This design was run with modified .lib files in place of the original ASAP7 PDK's. Gate delays, capacitances and power were changed (see the excerpt below), so these are not the results of the original ASAP7. The PDK's .lef, .gds and wire RC files are unchanged.

<file path="src/rtl/cel_deadtime_driver.sv">
// cel_deadtime_driver: NCH-channel complementary half-bridge gate driver with programmable
// break-before-make dead time. Optional minimum on-time hold: define CEL_DRV_MINON_EN.
//
// state | meaning
// OFF   | disabled by en=0, both drives low
// DT2B  | dead time counting toward bottom-on
// BOT   | low-side drive on
// DT2T  | dead time counting toward top-on
// TOP   | high-side drive on
module cel_deadtime_driver #(
    parameter int NCH   = 2,
    parameter int DTW   = 4,
    parameter int INV   = 1,
    parameter int MINON = 3
) (
    input  logic           CELCLK,
    input  logic           CELRSTN,
    input  logic           CELV,
    input  logic           CELG,
    input  logic           SUB,
    input  logic           en,
    input  logic [DTW-1:0] dt_cfg,
    input  logic [NCH-1:0] i,
    output logic [NCH-1:0] o_top,
    output logic [NCH-1:0] o_bot,
    output logic [NCH-1:0] busy
);

    typedef enum logic [2:0] {
        S_OFF  = 3'd0,
        S_DT2B = 3'd1,
        S_BOT  = 3'd2,
        S_DT2T = 3'd3,
        S_TOP  = 3'd4
    } state_t;

    logic [NCH-1:0] s1;
    logic [NCH-1:0] s2;
    logic [NCH-1:0] dmd;

    // Supply/substrate pins exist only for the netlist; they carry no logic.
    logic unused_pins;
    assign unused_pins = CELV ^ CELG ^ SUB;

`ifndef CEL_DRV_MINON_EN
    logic [31:0] unused_minon;
    assign unused_minon = MINON;
`endif

    always_ff @(posedge CELCLK or negedge CELRSTN) begin
        if (!CELRSTN) begin
            s1 <= '0;
            s2 <= '0;
        end else begin
            s1 <= i;
            s2 <= s1;
        end
    end

    assign dmd = (INV != 0) ? ~s2 : s2;

    for (genvar n = 0; n < NCH; n++) begin : g_ch
        state_t         state;
        state_t         state_nx;
        logic [DTW-1:0] cnt;
        logic [DTW-1:0] cnt_nx;
        logic           rev_ok;
        logic           top_q;
        logic           bot_q;
        logic           busy_q;

        // A demand that disagrees with the pending side restarts the full dead time,
        // so an abort can never shorten the gap.
        always_comb begin
            state_nx = state;
            cnt_nx   = cnt;
            if (!en) begin
                state_nx = S_OFF;
                cnt_nx   = '0;
            end else begin
                case (state)
                    S_OFF: begin
                        state_nx = S_DT2B;
                        cnt_nx   = dt_cfg;
                    end
                    S_DT2B: begin
                        if (dmd[n]) begin
                            state_nx = S_DT2T;
                            cnt_nx   = dt_cfg;
                        end else if (cnt != '0) begin
                            cnt_nx = cnt - DTW'(1);
                        end else begin
                            state_nx = S_BOT;
                        end
                    end
                    S_BOT: begin
                        if (dmd[n] && rev_ok) begin
                            state_nx = S_DT2T;
                            cnt_nx   = dt_cfg;
                        end
                    end
                    S_DT2T: begin
                        if (!dmd[n]) begin
                            state_nx = S_DT2B;
                            cnt_nx   = dt_cfg;
                        end else if (cnt != '0) begin
                            cnt_nx = cnt - DTW'(1);
                        end else begin
                            state_nx = S_TOP;
                        end
                    end
                    S_TOP: begin
                        if (!dmd[n] && rev_ok) begin
                            state_nx = S_DT2B;
                            cnt_nx   = dt_cfg;
                        end
                    end
                    default: begin
                        state_nx = S_OFF;
                        cnt_nx   = '0;
                    end
                endcase
            end
        end

`ifdef CEL_DRV_MINON_EN
        localparam int OW = (MINON > 1) ? $clog2(MINON) : 1;
        logic [OW-1:0] on_cnt;
        logic [OW-1:0] on_cnt_nx;

        always_comb begin
            on_cnt_nx = on_cnt;
            if (!en) begin
                on_cnt_nx = '0;
            end else if ((state_nx == S_TOP && state != S_TOP) ||
                         (state_nx == S_BOT && state != S_BOT)) begin
                on_cnt_nx = OW'(MINON - 1);
            end else if (on_cnt != '0) begin
                on_cnt_nx = on_cnt - OW'(1);
            end
        end

        always_ff @(posedge CELCLK or negedge CELRSTN) begin
            if (!CELRSTN) begin
                on_cnt <= '0;
            end else begin
                on_cnt <= on_cnt_nx;
            end
        end

        assign rev_ok = (on_cnt == '0);
`else
        assign rev_ok = 1'b1;
`endif

        // Drives are registered from the next state, so top and bottom are mutually
        // exclusive by construction and never glitch on state decode.
        always_ff @(posedge CELCLK or negedge CELRSTN) begin
            if (!CELRSTN) begin
                state  <= S_OFF;
                cnt    <= '0;
                top_q  <= 1'b0;
                bot_q  <= 1'b0;
                busy_q <= 1'b0;
            end else begin
                state  <= state_nx;
                cnt    <= cnt_nx;
                top_q  <= (state_nx == S_TOP);
                bot_q  <= (state_nx == S_BOT);
                busy_q <= (state_nx == S_DT2B) || (state_nx == S_DT2T);
            end
        end

        assign o_top[n] = top_q;
        assign o_bot[n] = bot_q;
        assign busy[n]  = busy_q;
    end

endmodule

</file>
<file path="config.mk">
export PLATFORM = asap7
export DESIGN_NAME = cel_deadtime_driver
export DESIGN_NICKNAME = d
export VERILOG_FILES = /design/src/rtl/cel_deadtime_driver.sv
export SDC_FILE = /design/constraint.sdc
export NUM_CORES = 1
export LEC_CHECK = 0
export ABC_AREA = 1
export CAP_MARGIN = 20
export CORE_MARGIN = 1
export CORE_UTILIZATION = 45
export CORNER = TC
export DETAILED_ROUTE_END_ITERATION = 10
export DONT_BUFFER_PORTS = 1
export PLACE_DENSITY = 0.68
export REMOVE_ABC_BUFFERS = 1
export SETUP_SLACK_MARGIN = 2.0
export SYNTH_ARGS = -nofsm -noshare
export SYNTH_HDL_FRONTEND = slang
export SYNTH_SLANG_ARGS = --single-unit
export TC_NLDM_LIB_FILES = /design/modified/asap7sc7p5t_AO_RVT_TT_nldm_211120.lib /design/modified/asap7sc7p5t_INVBUF_RVT_TT_nldm_220122.lib /design/modified/asap7sc7p5t_OA_RVT_TT_nldm_211120.lib /design/modified/asap7sc7p5t_SIMPLE_RVT_TT_nldm_211120.lib /design/modified/asap7sc7p5t_SEQ_RVT_TT_nldm_220123.lib
</file>
<file path="constraint.sdc">
# times in ps, capacitances in fF
create_clock -name CELCLK -period 230 [get_ports CELCLK]
set_input_delay 34.5 -clock CELCLK [delete_from_list [all_inputs] [get_ports CELCLK]]
set_output_delay 34.5 -clock CELCLK [all_outputs]
set_load 1 [all_outputs]
</file>
<file path="asap7_excerpts/config.mk">
# Excerpt of asap7/config.mk
# A value set with ?= is a default, which the design's own settings replace.
export DONT_USE_CELLS          = *x1p*_ASAP7* *xp*_ASAP7*
export DONT_USE_CELLS          += SDF* ICG*
export IO_PLACER_H             ?= M4
export IO_PLACER_V             ?= M5
export MIN_ROUTING_LAYER       ?= M2
export MIN_CLK_ROUTING_LAYER   ?= M4
export MAX_ROUTING_LAYER       ?= M7
</file>
<file path="asap7_excerpts/tech.lef">
# Excerpt of asap7/lef/asap7_tech_1x_201209.lef
LAYER M1
  TYPE ROUTING ;
  DIRECTION VERTICAL ;
  PITCH 0.036 ;
  WIDTH 0.018 ;
END M1
LAYER M2
  TYPE ROUTING ;
  DIRECTION HORIZONTAL ;
  WIDTH 0.018 ;
  PITCH 0.045 0.036 ;
END M2
LAYER M3
  TYPE ROUTING ;
  DIRECTION VERTICAL ;
  PITCH 0.036 ;
  WIDTH 0.018 ;
END M3
LAYER M4
  TYPE ROUTING ;
  DIRECTION HORIZONTAL ;
  PITCH 0.048 ;
  WIDTH 0.024 ;
END M4
LAYER M5
  TYPE ROUTING ;
  DIRECTION VERTICAL ;
  PITCH 0.048 ;
  WIDTH 0.024 ;
END M5
LAYER M6
  TYPE ROUTING ;
  DIRECTION HORIZONTAL ;
  PITCH 0.064 ;
  WIDTH 0.032 ;
END M6
LAYER M7
  TYPE ROUTING ;
  DIRECTION VERTICAL ;
  PITCH 0.064 ;
  WIDTH 0.032 ;
  TYPE ROUTING ;
  DIRECTION VERTICAL ;
END M7
# Excerpt of asap7/lef/asap7sc7p5t_28_R_1x_220121a.lef
SITE asap7sc7p5t
  CLASS CORE ;
  SIZE 0.054 BY 0.270 ;
END asap7sc7p5t
</file>
<file path="asap7_excerpts/setRC.tcl">
# Excerpt of asap7/setRC.tcl
# kohm/um and fF/um, for estimates until the routed wires are extracted.
set_layer_rc -layer M2 -resistance 4.62311E-02 -capacitance 1.84542E-01
set_layer_rc -layer M3 -resistance 3.63251E-02 -capacitance 1.53955E-01
set_layer_rc -layer M4 -resistance 2.03083E-02 -capacitance 1.89434E-01
set_layer_rc -layer M5 -resistance 1.93005E-02 -capacitance 1.71593E-01
set_layer_rc -layer M6 -resistance 1.18619E-02 -capacitance 1.76146E-01
set_layer_rc -layer M7 -resistance 1.25311E-02 -capacitance 1.47030E-01
set_wire_rc -signal -resistance 3.23151E-02 -capacitance 1.73323E-01
set_wire_rc -clock -resistance 5.13971E-02 -capacitance 1.44549E-01
</file>
<file path="asap7_excerpts/modified/cells.lib">
/* modified .lib: these are not the original PDK's values */
/* An excerpt, not the whole library; the values are the modified ones that the flow read. Cells:
   for some kinds of gate, the type with the most total area after synthesis of run 1. Some cells of
   the worst setup path after layout of run 1 are included. Some of that path's arcs have their
   delay table, with only the index points near the path's slews and loads. Further tables are
   examples, with their first few index points only. All files have the units and conditions of the
   first. Everything else is left out. */
/* /design/modified/asap7sc7p5t_AO_RVT_TT_nldm_211120.lib (modified) */
library (asap7sc7p5t_AO_RVT_TT_nldm_211120) {
  delay_model : table_lookup;
  capacitive_load_unit (1,ff);
  leakage_power_unit : "1pW";
  time_unit : "1ps";
  voltage_unit : "1V";
  input_threshold_pct_fall : 50;
  input_threshold_pct_rise : 50;
  nom_voltage : 0.7;
  output_threshold_pct_fall : 50;
  output_threshold_pct_rise : 50;
  slew_lower_threshold_pct_fall : 10;
  slew_lower_threshold_pct_rise : 10;
  slew_upper_threshold_pct_fall : 90;
  slew_upper_threshold_pct_rise : 90;
  lu_table_template (delay_template_7x7_x1) {
    variable_1 : input_net_transition;
    variable_2 : total_output_net_capacitance;
  }
  cell (AOI21x1_ASAP7_75t_R) {
    area : 0.11664;
    leakage_power () {
      value : 90.1409;
    }
    pin (Y) {
      direction : output;
      function : "(!A1 * !B) + (!A2 * !B)";
      timing () {
        related_pin : "A1";
        timing_sense : negative_unate;
        timing_type : combinational;
        cell_rise (delay_template_7x7_x1) {
          index_1 ("5, 10, 20");
          index_2 ("0.36, 0.72, 1.44");
          values ( \
            "7.56607, 8.98102, 11.6998", \
            "8.72096, 10.1225, 12.8576", \
            "10.4441, 12.1313, 15.1707" \
          );
        }
      }
    }
    pin (A1) {
      direction : input;
      capacitance : 0.767639;
    }
    pin (A2) {
      direction : input;
      capacitance : 0.664669;
    }
    pin (B) {
      direction : input;
      capacitance : 0.782715;
    }
  }
}
/* /design/modified/asap7sc7p5t_INVBUF_RVT_TT_nldm_220122.lib (modified) */
library (asap7sc7p5t_INVBUF_RVT_TT_nldm_211120) {
  lu_table_template (delay_template_7x7_x1) {
    variable_1 : input_net_transition;
    variable_2 : total_output_net_capacitance;
  }
  cell (BUFx3_ASAP7_75t_R) {
    area : 0.08748;
    pin (Y) {
      direction : output;
      function : "A";
      timing () {
        related_pin : "A";
        timing_sense : positive_unate;
        timing_type : combinational;
        cell_rise (delay_template_7x7_x1) {
          index_1 ("10, 20");
          index_2 ("1.44, 2.88, 5.76");
          values ( \
            "16.4237, 18.723, 22.7729", \
            "19.5833, 21.8598, 25.8826" \
          );
        }
        cell_fall (delay_template_7x7_x1) {
          index_1 ("40, 80, 160");
          index_2 ("2.88, 5.76");
          values ( \
            "29.3353, 33.0412", \
            "37.7353, 41.6574", \
            "49.319, 53.5664" \
          );
        }
      }
    }
    pin (A) {
      direction : input;
      capacitance : 0.554039;
    }
  }
  cell (BUFx6f_ASAP7_75t_R) {
    area : 0.1458;
    leakage_power () {
      value : 356.067;
    }
    pin (Y) {
      direction : output;
      function : "A";
    }
    pin (A) {
      direction : input;
      capacitance : 1.05853;
    }
  }
  cell (INVx1_ASAP7_75t_R) {
    area : 0.04374;
    leakage_power () {
      value : 31.7185;
    }
    pin (Y) {
      direction : output;
      function : "!A";
    }
    pin (A) {
      direction : input;
      capacitance : 0.588932;
    }
  }
  cell (INVx2_ASAP7_75t_R) {
    area : 0.05832;
    pin (Y) {
      direction : output;
      function : "!A";
      timing () {
        related_pin : "A";
        timing_sense : negative_unate;
        timing_type : combinational;
        cell_rise (delay_template_7x7_x1) {
          index_1 ("5, 10, 20, 40");
          index_2 ("1.44, 2.88, 5.76");
          values ( \
            "9.22073, 13.3689, 21.5907", \
            "11.7567, 15.8861, 24.0559", \
            "15.7204, 21.0433, 29.5083", \
            "21.1138, 28.5186, 39.4919" \
          );
        }
      }
    }
    pin (A) {
      direction : input;
      capacitance : 1.13317;
    }
  }
}
/* /design/modified/asap7sc7p5t_OA_RVT_TT_nldm_211120.lib (modified) */
library (asap7sc7p5t_OA_RVT_TT_nldm_211120) {
  lu_table_template (delay_template_7x7_x1) {
    variable_1 : input_net_transition;
    variable_2 : total_output_net_capacitance;
  }
  power_lut_template (power_template_7x7_x1) {
    variable_1 : input_transition_time;
    variable_2 : total_output_net_capacitance;
  }
  cell (OAI21x1_ASAP7_75t_R) {
    area : 0.11664;
    leakage_power () {
      value : 72.8442;
    }
    pin (Y) {
      direction : output;
      function : "(!A1 * !A2) + (!B)";
      timing () {
        related_pin : "A1";
        timing_sense : negative_unate;
        timing_type : combinational;
        cell_rise (delay_template_7x7_x1) {
          index_1 ("5, 10");
          index_2 ("0.72, 1.44");
          values ( \
            "9.81502, 12.5223", \
            "11.2562, 13.9907" \
          );
        }
      }
      internal_power () {
        related_pin : "B";
        when : "(!A1 * A2)";
        rise_power (power_template_7x7_x1) {
          index_1 ("5, 10");
          index_2 ("0.72, 1.44, 2.88");
          values ( \
            "0.302614, 0.305865, 0.311087", \
            "0.2938, 0.299686, 0.301826" \
          );
        }
      }
    }
    pin (A1) {
      direction : input;
      capacitance : 0.823176;
    }
    pin (A2) {
      direction : input;
      capacitance : 0.704848;
    }
    pin (B) {
      direction : input;
      capacitance : 0.925511;
    }
  }
}
/* /design/modified/asap7sc7p5t_SIMPLE_RVT_TT_nldm_211120.lib (modified) */
library (asap7sc7p5t_SIMPLE_RVT_TT_nldm_211120) {
  lu_table_template (delay_template_7x7_x1) {
    variable_1 : input_net_transition;
    variable_2 : total_output_net_capacitance;
  }
  power_lut_template (power_template_7x7_x1) {
    variable_1 : input_transition_time;
    variable_2 : total_output_net_capacitance;
  }
  cell (AND2x2_ASAP7_75t_R) {
    area : 0.08748;
    leakage_power () {
      value : 119.829;
    }
    pin (Y) {
      direction : output;
      function : "(A * B)";
      timing () {
        related_pin : "A";
        timing_sense : positive_unate;
        timing_type : combinational;
        cell_rise (delay_template_7x7_x1) {
          index_1 ("5, 10, 20");
          index_2 ("1.44, 2.88");
          values ( \
            "28.8438, 34.1625", \
            "30.6417, 35.9444", \
            "34.0684, 39.362" \
          );
        }
      }
    }
    pin (A) {
      direction : input;
      capacitance : 0.333495;
    }
    pin (B) {
      direction : input;
      capacitance : 0.363162;
    }
  }
  cell (NAND2x1_ASAP7_75t_R) {
    area : 0.08748;
    leakage_power () {
      value : 42.8807;
    }
    pin (Y) {
      direction : output;
      function : "(!A) + (!B)";
      timing () {
        related_pin : "A";
        timing_sense : negative_unate;
        timing_type : combinational;
        cell_rise (delay_template_7x7_x1) {
          index_1 ("5, 10");
          index_2 ("0.72, 1.44, 2.88");
          values ( \
            "10.0658, 12.9411, 18.5491", \
            "11.7297, 14.6994, 20.2887" \
          );
        }
      }
    }
    pin (A) {
      direction : input;
      capacitance : 0.81195;
    }
    pin (B) {
      direction : input;
      capacitance : 0.812071;
    }
  }
  cell (NOR2x1_ASAP7_75t_R) {
    area : 0.08748;
    leakage_power () {
      value : 58.2646;
    }
    pin (Y) {
      direction : output;
      function : "(!A * !B)";
      timing () {
        related_pin : "A";
        timing_sense : negative_unate;
        timing_type : combinational;
        cell_rise (delay_template_7x7_x1) {
          index_1 ("5, 10");
          index_2 ("0.72, 1.44");
          values ( \
            "7.69181, 10.017", \
            "8.93795, 11.2815" \
          );
        }
      }
      internal_power () {
        related_pin : "B";
        rise_power (power_template_7x7_x1) {
          index_1 ("5, 10");
          index_2 ("0.72, 1.44");
          values ( \
            "0.255451, 0.260457", \
            "0.247352, 0.255055" \
          );
        }
      }
    }
    pin (A) {
      direction : input;
      capacitance : 0.761034;
    }
    pin (B) {
      direction : input;
      capacitance : 0.773057;
    }
  }
  cell (OR3x1_ASAP7_75t_R) {
    area : 0.08748;
    leakage_power () {
      value : 59.2719;
    }
    pin (Y) {
      direction : output;
      function : "(A) + (B) + (C)";
      timing () {
        related_pin : "A";
        timing_sense : positive_unate;
        timing_type : combinational;
        cell_rise (delay_template_7x7_x1) {
          index_1 ("5, 10");
          index_2 ("0.72, 1.44");
          values ( \
            "12.1073, 14.8921", \
            "13.6322, 16.4118" \
          );
        }
      }
    }
    pin (A) {
      direction : input;
      capacitance : 0.402226;
    }
    pin (B) {
      direction : input;
      capacitance : 0.376082;
    }
    pin (C) {
      direction : input;
      capacitance : 0.376277;
    }
  }
  cell (TIEHIx1_ASAP7_75t_R) {
    area : 0.04374;
    leakage_power () {
      value : 0.561173;
    }
    pin (H) {
      direction : output;
      function : "1";
    }
  }
}
/* /design/modified/asap7sc7p5t_SEQ_RVT_TT_nldm_220123.lib (modified) */
library (asap7sc7p5t_SEQ_RVT_TT_nldm_220123) {
  lu_table_template (delay_template_7x7) {
    variable_1 : input_net_transition;
    variable_2 : total_output_net_capacitance;
  }
  power_lut_template (passive_power_template_7x1) {
    variable_1 : input_transition_time;
  }
  cell (DFFASRHQNx1_ASAP7_75t_R) {
    area : 0.37908;
    leakage_power () {
      value : 155.82;
    }
    pin (QN) {
      direction : output;
      function : "IQN";
      timing () {
        related_pin : "CLK";
        timing_sense : non_unate;
        timing_type : rising_edge;
        cell_fall (delay_template_7x7) {
          index_1 ("20, 40");
          index_2 ("1.44, 2.88");
          values ( \
            "94.8254, 108.459", \
            "103.323, 116.961" \
          );
        }
      }
    }
    pin (CLK) {
      direction : input;
      capacitance : 0.45827;
      internal_power () {
        when : "(!D * !RESETN * !SETN * !QN)";
        rise_power (passive_power_template_7x1) {
          index_1 ("5, 10");
          values ( \
            "0.259004, 0.256185" \
          );
        }
      }
    }
    pin (D) {
      direction : input;
      capacitance : 0.556062;
    }
    pin (RESETN) {
      direction : input;
      capacitance : 0.732392;
    }
    pin (SETN) {
      direction : input;
      capacitance : 1.06866;
    }
    ff (IQN,IQNN) {
      clear : "!SETN";
      clocked_on : "CLK";
      next_state : "!D";
      preset : "!RESETN";
    }
  }
}
</file>
The following results are with the modified .lib, not the original.
Cells and area after synthesis of run 1, for the excerpt's cell types

Instances and area:

| library cell                  | count | area of all instances (um2) |
|---|---|---|
| DFFASRHQNx1                   | 20    | 7.582 |
| NOR2x1                        | 37    | 3.237 |
| OAI21x1                       | 17    | 1.983 |
| AOI21x1                       | 15    | 1.750 |
| NAND2x1                       | 20    | 1.750 |
| INVx1                         | 22    | 0.962 |
| BUFx6f                        | 5     | 0.729 |
| OR3x1                         | 3     | 0.262 |
| INVx2                         | 4     | 0.233 |
| BUFx3                         | 2     | 0.175 |
| AND2x2                        | 1     | 0.087 |
| TIEHIx1                       | 1     | 0.044 |
| types not in the excerpt (13) | 49    | 6.196 |
| total                         | 196   | 24.990 |

Worst setup path after layout of run 1, arc by arc

Loads are pin plus wire capacitance. Wire resistance can move a delay away from a plain table lookup.

Path type: reg-to-output
Clock arrival at the launching flip-flop: 46.1 ps

Arc by arc:

| library cell | timing arc | edge in and out | wire delay to the input (ps) | input slew (ps) | fanout | load (fF) | cell delay (ps) |
|---|---|---|---|---|---|---|---|
| DFFASRHQNx1  | CLK to QN  | rise to fall    | 0.0                          | 37.5            | 3      | 2.40      | 111.3 |
| BUFx3        | A to Y     | fall to fall    | 0.1                          | 52.8            | 4      | 4.26      | 33.6 |
| INVx2        | A to Y     | fall to rise    | 0.5                          | 15.7            | 2      | 1.06      | 12.8 |
| BUFx3        | A to Y     | rise to rise    | 0.0                          | 12.9            | 1      | 1.17      | 16.9 |

Arrival time: 221.4 ps
Required time: 195.5 ps
Slack: -25.9 ps

The following results are with the modified .lib, not the original.
==> results of run 1 <==
[synthesized netlist by cell type, drive strengths merged]
cell type	number
NOR2	43
INV	32
NAND2	25
DFFASRHQN	20
OAI21	17
AOI21	15
BUF	14
NOR3	9
NAND3	6
AO21	5
OR3	3
AOI211	2
OA211	2
AND2	1
OR4	1
TIEHI	1
[worst reg2reg max path, delay by kind of cell (launching register included)]
family,cells,stage delay [ps]
DFF,1,111
buffers and inverters,1,34
and+or+nand+nor,5,85
[per-layer routing]
metal	wire length [um]	GRT usage
M2	156	0.129
M6	0	0
M3	215	0.141
M4	24	0.0167
M5	8	0.0135
M7	0	0
[final cells by class]
type / instances / area [um^2]
tie cells: 20 / 0.875
inverters: 32 / 1.74
clock buffers: 3 / 0.219
well taps: 54 / 1.57
fillers: 301 / 21.9
repair buffers: 61 / 5.23
flip-flops and latches: 20 / 7.58
multi-input cells: 129 / 14.7
clock inverters: 1 / 0.0729
[kinds of logic after synthesis]
| kind of cell | synth area share |
|---|---|
| compound gates | 0.190 |
| flops | 0.303 |
| buf+inv | 0.127 |
| simple gates | 0.378 |
| other cells | 0.00175 |
[stage by stage]
step / total power, W / setup TNS (ps) / hold slack [ps] / utilization / setup slack [ps]
floorplan: 0.000178 / -430 / 2.76 / - / -41.7
global placement: 0.000210 / -118 / 2.90 / 0.544 / -15.1
detailed placement: 0.000211 / -143 / 2.89 / 0.544 / -19.1
CTS: 0.000274 / -225 / 0.903 / 0.589 / -26.1
global route: 0.000286 / -408 / 11.7 / 0.594 / -34.6
finish: 0.000274 / -226 / 12.7 / 0.594 / -25.9
[where the power goes]
group | leakage, nW | total, W | switching (W) | internal [W]
logic | 14.2 | 0.000142 | 0.0000737 | 0.0000681
registers | 1.74 | 0.0000837 | 0.00000419 | 0.0000795
clock network | 0.226 | 0.0000480 | 0.0000335 | 0.0000146
[worst max path at each step]
stage                                     startpoint                         end  slack, ps  cells past startpoint
after CTS                   g_ch[1].busy_q$_DFF_PN0_                     busy[1]        -26                      3
after global routing        g_ch[1].busy_q$_DFF_PN0_                     busy[1]        -35                      3
after detailed placement    g_ch[1].busy_q$_DFF_PN0_  g_ch[1].cnt[3]$_DFFE_PN0P_        -19                      8
final                       g_ch[1].busy_q$_DFF_PN0_                     busy[1]        -26                      3
after global placement      g_ch[1].busy_q$_DFF_PN0_  g_ch[1].cnt[2]$_DFFE_PN0P_        -15                      8
after floorplan           g_ch[1].state[1]$_DFF_PN0_  g_ch[1].cnt[0]$_DFFE_PN0P_        -42                      7
[flip-flops by register name, summed over array words and instances, names as in the netlist]
| name | count |
|---|---|
| g_ch.state | 5 |
| g_ch.cnt | 8 |
| g_ch.busy_q | 1 |
| s2 | 2 |
| g_ch.bot_q | 2 |
| s1 | 2 |
[cells in the final DEF, fill, tap and decap left out]
cell type,instances
OAI21x1_ASAP7_75t_R,17
NOR2x1_ASAP7_75t_R,36
NAND2x1_ASAP7_75t_R,14
INVx1_ASAP7_75t_R,20
NAND3x1_ASAP7_75t_R,6
AOI21x1_ASAP7_75t_R,15
OR4x1_ASAP7_75t_R,1
NOR2x2_ASAP7_75t_R,7
INVx5_ASAP7_75t_R,2
BUFx3_ASAP7_75t_R,39
INVx2_ASAP7_75t_R,6
INVx3_ASAP7_75t_R,4
OR3x1_ASAP7_75t_R,3
DFFASRHQNx1_ASAP7_75t_R,20
NOR3x2_ASAP7_75t_R,1
OA211x2_ASAP7_75t_R,2
TIEHIx1_ASAP7_75t_R,20
NOR3x1_ASAP7_75t_R,8
AO21x1_ASAP7_75t_R,5
BUFx6f_ASAP7_75t_R,3
AOI211x1_ASAP7_75t_R,2
AND2x2_ASAP7_75t_R,1
INVx4_ASAP7_75t_R,1
BUFx2_ASAP7_75t_R,22
NAND2x2_ASAP7_75t_R,11
[what timing repair did]
item                                    in CTS  in global routing
endpoints found under the hold margin       37                 11
pin swaps                                   11                  7
endpoints found under the setup margin      18                 19
hold buffers                                15                  4
resized for setup                           11                  1
setup buffers                                5                  0
==> summary by stage, run 1 <==
Run status
The flow ran to the end, but the final reports show violations. The checks that failed: negative setup slack.

Place
The port buffer count is 0. At the end of routability-driven placement, the weighted congestion stood at 0.533. The HPWL reported at the end of detailed placement is 326 um. The placement-stage cell area is 29.3 um^2.

Counting tap cells, the placed design contains a total of 293 instances.

Floorplanning
The floorplan step defined a die boundary enclosing 89.3 um^2. The cell row count is 27. The boundary pin count is 18. The standard cell core area is 53.9 um^2.

The chip height is 9.45 um. The horizontal die dimension is 9.45 um. For this configuration, the core starts out at a cell density of 0.463.

Route
The routed layout has 1686 vias. Dividing the detail-routed wire length by the instance count gives 1.27 um. The total DRC errors in the routed layout is 0. Using the TritonRoute via totals, the vias-per-cell ratio works out to 5.27. The routed wire length is 405 um.

The detailed-router iteration count before antenna repair is 4. The count of nets left with antenna violations once routing finished came out at 0. The first routing iteration left 21 violations.

STA
The number of hold violations in the final report is 0. Dividing the final minimum period by the clock period gives 1.11. The worst-case headroom to the max-slew limit is 0.743. The clock period minus final worst setup slack is 256 ps. Static timing analysis puts the maximum clock frequency at 3910 MHz.

The worst-margin pin slew is 82.3 ps. Between clock sinks in the finished design, the worst skew comes to 5.80 ps. Setup repair after global routing could not meet its margin everywhere. The max-slew violation total from the final report is 0. After layout, the worst setup slack is -25.9 ps. Setup violations remaining at the end of the flow were counted as 16.

Clock network
The number of buffers created by CTS is 3. The clock transition at the register clock pins on the worst setup and hold paths after CTS is 37 ps. Clock tree synthesis selected as its root buffer the cell BUFx2_ASAP7_75t_R. In this run the deepest clock path goes through 2 buffers. The clock tree from TritonCTS is built.

The latest clock arrival within the worst-skew pair is 46 ps. The count of clock tree sinks is 20. In this run the number of H-tree levels came out at 1.

Global route
The overall fraction of global-route tracks in use is 0.0624. The global-route congestion overflow total is 0. The first global-routing pass estimated 715 um of wire.

Entering global routing, the biggest net connects 21 pins. The via count of the first global-routing pass is 1700.

Yosys
For this run, the number of Yosys warnings is 1. Each instance of the synthesized netlist takes up on average 0.128 um^2. The area share of the largest cell type after synthesis is 0.303.

The post-synthesis instance area is 25.0 um^2. The share of the Yosys chip area taken by registers is 0.303. Ranked by total cell area, the synthesized netlist is headed by DFFASRHQNx1_ASAP7_75t_R, NOR2x1_ASAP7_75t_R, OAI21x1_ASAP7_75t_R. The library cell occupying the most area in the post-synthesis netlist is DFFASRHQNx1_ASAP7_75t_R.

The number of different library cells used by synthesis comes to 25. Synthesis produced a netlist whose cell count is 196. Counting flops and latches in the post-synthesis netlist gives 20.

Worst setup path
The most numerous cell on the critical path is BUFx3_ASAP7_75t_R. STA puts the critical path data arrival time at 221 ps. On the critical path, the stage with the largest delay is an instance of DFFASRHQNx1_ASAP7_75t_R. Along the worst path, the maximum fanout reaches 4.

The signal on the critical path passes through BUFx3, INVx2, BUFx3. The category of the worst setup path launch point is a flip-flop. STA puts the critical path data required time at 196 ps. The worst setup path category is reg -> out. The largest single stage delay on the critical path is 111 ps. The endpoint of the lowest-slack register-to-register path is g_ch[1].cnt[0]$_DFFE_PN0P_. The sort of element at the end of the critical path is an output pin.

The critical path contains buffers and inverters numbering 3 combined. The startpoint of the worst-slack reg-to-reg timing path is g_ch[1].busy_q$_DFF_PN0_. The depth of the worst register-to-register path is 6. The setup slack on the worst flop-to-flop path is -24 ps. Grouping stages by cell kind, the critical path spends the most delay in flip-flops.

Worst hold path
The worst hold-check path type is in -> reg. The end point of the worst hold path is g_ch[0].cnt[3]$_DFFE_PN0P_. The source of the worst hold timing path is dt_cfg[3]. The number of cells on the worst hold path is 5.

Layout
The finished layout holds 320 standard cells, fillers aside. In the final layout, the share of cells above drive strength 1 is 0.372. The final design area excluding fillers is 32.0 um^2. The area growth from synthesis to layout is 28.2%. The number of nets in the layout is 279.

0 antenna diodes ended up in the layout.

Power
Summed over all cells, the static leakage comes to 16.2 nW. The ratio of total power to cell area is 8540 mW/mm^2. The largest voltage drop on the vdd net is 2060 uV.

Job
Max-cap violations in this run came to 0.
No activity file was read; power rests on OpenSTA's default activity.
==> inputs of run 2 (changes only) <==
--- a/config.mk
+++ b/config.mk
@@ -10,9 +10,9 @@
 export CORE_MARGIN = 1
 export CORE_UTILIZATION = 45
 export CORNER = TC
+export CTS_CLUSTER_SIZE = 40
 export DETAILED_ROUTE_END_ITERATION = 10
 export DONT_BUFFER_PORTS = 1
-export PLACE_DENSITY = 0.68
 export REMOVE_ABC_BUFFERS = 1
 export SETUP_SLACK_MARGIN = 2.0
 export SYNTH_ARGS = -nofsm -noshare
The following results are with the modified .lib, not the original.
==> run 2 against run 1 <==
The run still ends with negative setup slack unresolved. Die area is the same. Global-route usage grew 0.87 points. Largest power group unchanged. Flip-flop and latch count is the same. Via count grew 7.9%. Clock power grew 1%. Largest cell class unchanged. Hold slack lost 10 ps.
==> summary by stage, run 2 (synthesis gave the netlist of run 1 again) <==
STA
Setup repair after global routing could not meet its margin everywhere. The worst-case headroom to the max-slew limit came to 0.731 (-0.0118). The worst-margin pin slew is 86.0 ps (+3.77 ps). The period utilization is 1.07 (-0.0418). The maximum frequency from static timing analysis is 4060 MHz (+3.9%). The setup skew after layout is 4.85 ps (-0.943 ps).

The number of hold violations in the final report was 0 (unchanged). The max-slew violation total from the final report is 0 (unchanged). The post-route worst setup slack came to -16.3 ps (+9.61 ps).

The clock period minus final worst setup slack is 246 ps (-9.61 ps). The final number of setup-violating endpoints is 16 (unchanged).

Clock network
The clock transition at the register clock pins on the worst setup and hold paths after CTS came to 38 ps (about the same). The number of buffers created by CTS came to 3 (unchanged). The buffer depth of the longest clock path came to 2 (unchanged).

The H-tree depth is 1 (unchanged). The latest clock arrival within the worst-skew pair came to 46 ps (about the same). The root buffer cell is BUFx2_ASAP7_75t_R.

The count of clock tree sinks is 20 (unchanged). The clock tree from TritonCTS is built.

Layout
In the final layout, the registers with the most flip-flops are g_ch.cnt (8), g_ch.state (5). The number of nets in the layout is 288 (+3.2%). The final standard cell count with taps included and fillers excluded came to 329 (+2.8%). The library cell used most frequently in the layout, excluding fill and tap cells, is BUFx3_ASAP7_75t_R. The total of fill cells in the finished design is 295 (-2.0%). The antenna diode count is 0 (unchanged). The flip-flop count of the largest register after layout is 8 (unchanged).

The share of cells above drive strength 1 is 0.415 (+0.0424). More flip-flops sit in one register than any other, and that register is g_ch.cnt. Relative to the synthesized area, the layout overhead comes to 34.8%.

The final design area excluding fillers was 33.7 um^2 (+5.2%). The top cell types in the final layout, fill and taps aside, are BUFx3_ASAP7_75t_R, NOR2x1_ASAP7_75t_R, BUFx2_ASAP7_75t_R, DFFASRHQNx1_ASAP7_75t_R, TIEHIx1_ASAP7_75t_R.

Global route
The via count of the first global-routing pass is 1800 (+5.9%). The largest net degree at the start of global routing was 21 (unchanged). The global-route congestion overflow total came to 0 (unchanged). The overall fraction of global-route tracks in use is 0.0711 (+0.00872). The wire length of the first global-routing pass came to 817 um (+14%).

Worst setup path
The slowest cell on the critical path is DFFASRHQNx1_ASAP7_75t_R. The category of the worst setup path launch point is a flip-flop. The critical path data arrival time is 212 ps (-10 ps). The critical path starts at g_ch[1].busy_q$_DFF_PN0_. The biggest fanout along the worst timing path was 5 (+1). The signal on the critical path passes through BUFx3, BUFx6f, INVx3, BUFx3. The critical path in this run is classified as reg -> out. The delay contributed by the slowest stage of the critical path came to 92 ps (-20 ps). The most numerous cell on the critical path is BUFx3_ASAP7_75t_R. The startpoint of the worst-slack reg-to-reg timing path is g_ch[1].busy_q$_DFF_PN0_. STA classifies the critical path endpoint as an output pin.

The critical path required time is 196 ps (about the same).

Floorplanning
The standard cell core area is 53.9 um^2 (unchanged). The floorplan die area is 89.3 um^2 (unchanged). The chip height is 9.45 um (unchanged). The horizontal die dimension is 9.45 um (unchanged). The boundary pin count is 18 (unchanged). The cell row count is 27 (unchanged). The starting density of the core was 0.463 (unchanged).

Route
The total length of routed M3 wires is 253 um (+18%). The count of antenna-violating nets left after detailed routing came to 0 (unchanged). The total number of vias came to 1819 (+7.9%). The total DRC errors in the routed layout is 0 (unchanged). The routed wire length was 473 um (+17%).

The routed length on M2 was 180 um (+15%). The DRC marker count from the first detailed-route iteration is 20 (-4.8%). The ratio of routed vias to standard cells is 5.53 (+4.9%). The detailed-router iteration count before antenna repair is 2 (-2). The M4 wirelength from detailed routing is 31 um (+29%). The average wire per cell in the routed design is 1.44 um (+14%).

Power
The largest voltage drop on the vdd net came to 2100 uV (+1.9%). The net switching power is 0.000118 W (+6.1%). The internal power consumption is 0.000171 W (+5.3%). The ratio of total power to cell area is 8580 mW/mm^2 (+0.43%). The leakage component of the power came to 18.4 nW (+13%). The combinational cell fraction of total power is 0.544 (+0.026). The sequential share of power is 0.288 (-0.018).

The switching share of power was 0.409 (+0.00189). The part of the total power dissipated in the clock network is 0.168 (-0.008).

Job
The total of max-cap violations is 0 (unchanged).

Place
The final RePlAce weighted congestion is 0.528 (-0.94%). The count of placed standard cells including taps is 292 (-0.34%). The placement-stage cell area came to 29.2 um^2 (-0.30%). The HPWL reported at the end of detailed placement is 361 um (+11%).

The port buffer count is 0 (unchanged).

Worst hold path
The worst hold-check path type is in -> async.

Run status
The run finished, with violations left. The final reports fail on negative setup slack.
==> run 2: worst max-delay path: cells and delay by family (launching register included) <==
kind / cells / cell delay (ps)
DFF: 1 / 92
buffers and inverters: 4 / 73
==> run 2: layout make-up <==
type | count | area [um^2] | share of cell area
clock buffers | 3 | 0.219 | 0.00649
clock inverters | 1 | 0.0729 | 0.00216
inverters | 32 | 1.81 | 0.0537
multi-input cells | 129 | 15.1 | 0.448
flip-flops and latches | 20 | 7.58 | 0.225
well taps | 54 | 1.57 | 0.0467
tie cells | 20 | 0.875 | 0.0260
repair buffers | 70 | 6.46 | 0.192
==> run 2: metal layers <==
layer  vias up  part of all wire  global-route usage
M3          62              0.53               0.154
M4           8             0.066              0.0194
M5           0             0.015              0.0145
M1         741                 -                   -
M2        1008              0.38               0.155
M7           -                 0                   0
M6           0                 0                   0
==> run 2: worst paths after layout <==
check | end | cells after the start | slack (ps)
hold / removal | g_ch[1].cnt[3]$_DFFE_PN0P_ | 3 | 3
max in group asynchronous | g_ch[0].cnt[2]$_DFFE_PN0P_ | 3 | 194
hold reg to reg | s2[0]$_DFF_PN0_ | 1 | 72
setup / recovery | busy[1] | 4 | -16
min in group CELCLK | g_ch[0].bot_q$_DFF_PN0_ | 3 | 3
setup reg to reg | g_ch[1].state[1]$_DFF_PN0_ | 9 | -15
==> run 2: what timing repair did <==
item / 4_1_cts / 5_1_grt
hold buffers: 15 / 2
resized for setup: 19 / 10
endpoints found under the hold margin: 37 / 2
pin swaps: 28 / 12
endpoints found under the setup margin: 18 / 20
setup buffers: 10 / 6
==> run 2: power by group through the flow <==
stage	Clock, W	Combinational [W]	Sequential, W
finish	0.0000487	0.000157	0.0000832
floorplan	0	0.0000840	0.0000935
CTS	0.0000494	0.000148	0.0000832
global placement	0	0.000122	0.0000859
detailed placement	0	0.000124	0.0000861
global route	0.0000513	0.000165	0.0000838
==> run 2: metrics by stage <==
| stage | utilization | TNS, ps | hold slack (ps) | power [W] | setup WS [ps] |
|---|---|---|---|---|---|
| finish | 0.625 | -173 | 2.66 | 0.000289 | -16.3 |
| global placement | 0.542 | -19.5 | 2.91 | 0.000208 | -4.54 |
| detailed placement | 0.542 | -52.9 | 2.89 | 0.000211 | -8.76 |
| CTS | 0.602 | -143 | 1.49 | 0.000280 | -14.6 |
| floorplan | - | -430 | 2.76 | 0.000178 | -41.7 |
| global route | 0.625 | -301 | 2.28 | 0.000300 | -22.6 |
==> inputs of run 3 (changes only) <==
--- a/config.mk
+++ b/config.mk
@@ -6,13 +6,14 @@
 export NUM_CORES = 1
 export LEC_CHECK = 0
 export ABC_AREA = 1
+export BUFFER_PORTS_ARGS = -buffer_cell BUFx4_ASAP7_75t_R
 export CAP_MARGIN = 20
 export CORE_MARGIN = 1
 export CORE_UTILIZATION = 45
 export CORNER = TC
 export CTS_CLUSTER_SIZE = 40
 export DETAILED_ROUTE_END_ITERATION = 10
-export DONT_BUFFER_PORTS = 1
+export PLACE_DENSITY = 0.67
 export REMOVE_ABC_BUFFERS = 1
 export SETUP_SLACK_MARGIN = 2.0
 export SYNTH_ARGS = -nofsm -noshare
The following results are with the modified .lib, not the original.
==> run 3 against run 2 <==
Clock power down 12%. Wire length decreased by 12%. Setup slack gained 1.5 ps. Hold slack gained 1.9 ps. Register-to-register slack gained 2 ps. Clock skew shrank 1.1 ps. Total power fell by 5.3%. Core utilization is 0.92 points lower. Critical path depth unchanged. The run still ends with negative setup slack unresolved. Final cell count fell by 1.5%. Die area is the same. Sequential share of layout area is 0.34 points higher.
==> summary by stage, run 3 (synthesis gave the netlist of run 1 again) <==
Layout
The antenna diode count is 0 (unchanged). The flip-flop count of the largest register after layout was 8 (unchanged). The final standard cell count with taps included and fillers excluded came to 324 (-1.5%). The most common library cell in the layout ignoring fill and taps is BUFx3_ASAP7_75t_R. The final design area excluding fillers is 33.2 um^2 (-1.5%).

Compared with the post-synthesis result, the final layout area differs by 32.8%. In the final layout, the registers with the most flip-flops are g_ch.cnt (8), g_ch.state (5). The library cells used most frequently in the layout, excluding fill and tap cells, are BUFx3_ASAP7_75t_R, NOR2x1_ASAP7_75t_R, INVx1_ASAP7_75t_R, DFFASRHQNx1_ASAP7_75t_R, TIEHIx1_ASAP7_75t_R.

The share of cells above drive strength 1 is 0.389 (-0.0257). The number of nets in the layout is 284 (-1.4%). The total of fill cells in the finished design came to 315 (+6.8%). The register with the most flip-flops is g_ch.cnt. The footprint of the flip-flops and latches came to 7.58 um^2 (unchanged).

The combined area of the multi-input logic cells was 14.9 um^2 (-1.6%).

Global route
The wire length of the first global-routing pass came to 714 um (-13%). The via count of the first global-routing pass is 1691 (-6.1%). The global-route congestion overflow total is 0 (unchanged). The overall fraction of global-route tracks in use came to 0.0621 (-0.00905).

The largest net degree at the start of global routing is 21 (unchanged).

Clock network
TritonCTS built the clock tree. The cell sitting at the root of the clock tree is a BUFx2_ASAP7_75t_R. The clock transition at the register clock pins on the worst setup and hold paths after CTS is 33 ps (-5 ps).

The H-tree depth is 1 (unchanged). The number of buffers created by CTS is 3 (unchanged). The count of clock tree sinks was 20 (unchanged). The buffer depth of the longest clock path was 2 (unchanged). The latest clock arrival within the worst-skew pair is 44 ps (-2 ps).

Worst setup path
The slowest stage of the critical path belongs to the cell DFFASRHQNx1_ASAP7_75t_R. The setup slack on the worst flop-to-flop path is -13 ps (+2 ps). The worst setup path category is reg -> out. The depth of the worst register-to-register path is 8 (-1). The endpoint of the lowest-slack register-to-register path is g_ch[1].cnt[0]$_DFFE_PN0P_.

The critical path data arrival time was 210 ps (-2 ps). By instance count, the cell type seen most on the critical path is BUFx6f_ASAP7_75t_R. The startpoint of the worst-slack reg-to-reg timing path is g_ch[1].state[2]$_DFF_PN0_. The critical path required time came to 196 ps (about the same). The category of the worst setup path launch point is a flip-flop. The delay contributed by the slowest stage of the critical path is 90 ps (-2 ps). The biggest fanout along the worst timing path is 5 (unchanged).

The signal on the critical path passes through BUFx3, INVx5, BUFx6f, BUFx6f. The sort of element at the end of the critical path is an output pin.

Place
The HPWL reported at the end of detailed placement came to 334 um (-7.5%). The count of placed standard cells including taps is 304 (+4.1%). The port buffer count is 14 (+14).

The placement-stage cell area is 30.5 um^2 (+4.5%). The final RePlAce weighted congestion is 0.520 (-1.5%).

STA
The final number of setup-violating endpoints was 16 (unchanged). The final-layout worst hold slack is 4.53 ps (+1.87 ps). The post-route worst setup slack was -14.8 ps (+1.53 ps).

The period utilization is 1.06 (-0.00664). The number of hold violations in the final report came to 0 (unchanged). The max-slew violation total from the final report is 0 (unchanged).

The clock period minus final worst setup slack was 245 ps (-1.53 ps). The worst-case headroom to the max-slew limit is 0.739 (+0.00740). Setup repair after global routing could not meet its margin everywhere. The maximum frequency from static timing analysis is 4090 MHz (+0.62%).

The worst-margin pin slew is 83.7 ps (-2.37 ps). The setup skew after layout is 3.77 ps (-1.08 ps).

Power
The part of the total power dissipated in the clock network is 0.156 (-0.012). The ratio of total power to cell area is 8240 mW/mm^2 (-3.9%). The largest voltage drop on the vdd net is 1900 uV (-9.3%). The internal power consumption is 0.000163 W (-4.3%). The net switching power is 0.000110 W (-6.7%). The combinational cell fraction of total power came to 0.539 (-0.005). The overall power came to 0.000274 W (-5.3%). The sequential share of power is 0.305 (+0.017).

The switching share of power is 0.403 (-0.00614). The leakage component of the power is 18.5 nW (+0.96%).

Floorplanning
The chip height was 9.45 um (unchanged). The standard cell core area is 53.9 um^2 (unchanged). The starting density of the core is 0.463 (unchanged). The horizontal die dimension is 9.45 um (unchanged).

The boundary pin count is 18 (unchanged). The floorplan die area is 89.3 um^2 (unchanged). The cell row count is 27 (unchanged).

Job
The total of max-cap violations was 0 (unchanged).

Worst hold path
The worst hold path passes through 3 cells. The end point of the worst hold path is g_ch[0].bot_q$_DFF_PN0_. The tightest min-delay check is of the in -> reg type. The startpoint identified for the worst hold timing path is en.

Route
The ratio of routed vias to standard cells was 5.41 (-2.1%). The DRC marker count from the first detailed-route iteration was 29 (+45%). The total DRC errors in the routed layout is 0 (unchanged). The routed wire length is 417 um (-12%). The total number of vias came to 1753 (-3.6%). The detailed-router iteration count before antenna repair came to 3 (+1).

The average wire per cell in the routed design is 1.29 um (-10%). The count of antenna-violating nets left after detailed routing is 0 (unchanged).

Run status
The checks that failed: negative setup slack. The run finished, with violations left.
## run 3: changes by cell type in the layout (fill, tap and decap cells not counted), sizes merged
cell	before	now
BUF	73	69
INV	33	32
## run 3: per-layer routing
metal	vias to the layer above	wire length, um	GRT usage
M7	-	0	0
M6	0	0	0
M5	0	8	0.0164
M4	11	24	0.0125
M3	60	213	0.127
M2	949	170	0.145
M1	733	-	-
## run 3: worst max-delay path by stage
stage,from,end,slack (ps),depth (start not counted)
2_1_floorplan,g_ch[1].state[1]$_DFF_PN0_,g_ch[1].cnt[0]$_DFFE_PN0P_,-42,7
5_1_grt,g_ch[1].state[2]$_DFF_PN0_,o_top[1],-23,4
3_3_place_gp,g_ch[1].state[2]$_DFF_PN0_,g_ch[1].cnt[2]$_DFFE_PN0P_,-6,9
3_5_place_dp,g_ch[1].busy_q$_DFF_PN0_,g_ch[1].cnt[0]$_DFFE_PN0P_,-11,8
4_1_cts,g_ch[1].state[2]$_DFF_PN0_,g_ch[1].cnt[0]$_DFFE_PN0P_,-14,9
6_report,g_ch[1].state[2]$_DFF_PN0_,o_top[1],-15,4
## run 3: layout make-up
cell class,count,area share
timing repair buffer,66,0.191
tap,54,0.0474
clock buffer,3,0.00659
inverter,32,0.0523
sequential,20,0.228
multi-input combinational,129,0.448
tie,20,0.0264
## run 3: power by group through the flow
stage / clock, W / sequential [W] / combinational [W]
2_1_floorplan: 0 / 0.0000935 / 0.0000840
5_1_grt: 0.0000461 / 0.0000838 / 0.000155
3_5_place_dp: 0 / 0.0000859 / 0.000132
3_3_place_gp: 0 / 0.0000856 / 0.000131
6_report: 0.0000428 / 0.0000834 / 0.000147
4_1_cts: 0.0000438 / 0.0000834 / 0.000143
## run 3: worst max-delay path, delay by kind of cell, from the launching register on
kind,cells,cell delay (ps)
buffers and inverters,4,74
flip-flops,1,90
## run 3: repair_timing
item                                   4_1_cts  5_1_grt
endpoints found under the hold margin       22        0
setup buffers                                5        6
pin swaps                                    7       14
setup endpoints to repair                   16       19
hold buffers                                 6        0
resized for setup                           18        4
## run 3: per-stage QoR
step,utilization,worst slack (ps),setup TNS [ps]
after floorplan,-,-41.7,-430
after global placement,0.566,-6.08,-41.4
after detailed placement,0.566,-10.6,-64.4
after CTS,0.601,-14.3,-96.2
after global routing,0.616,-23.2,-264
final,0.616,-14.8,-103
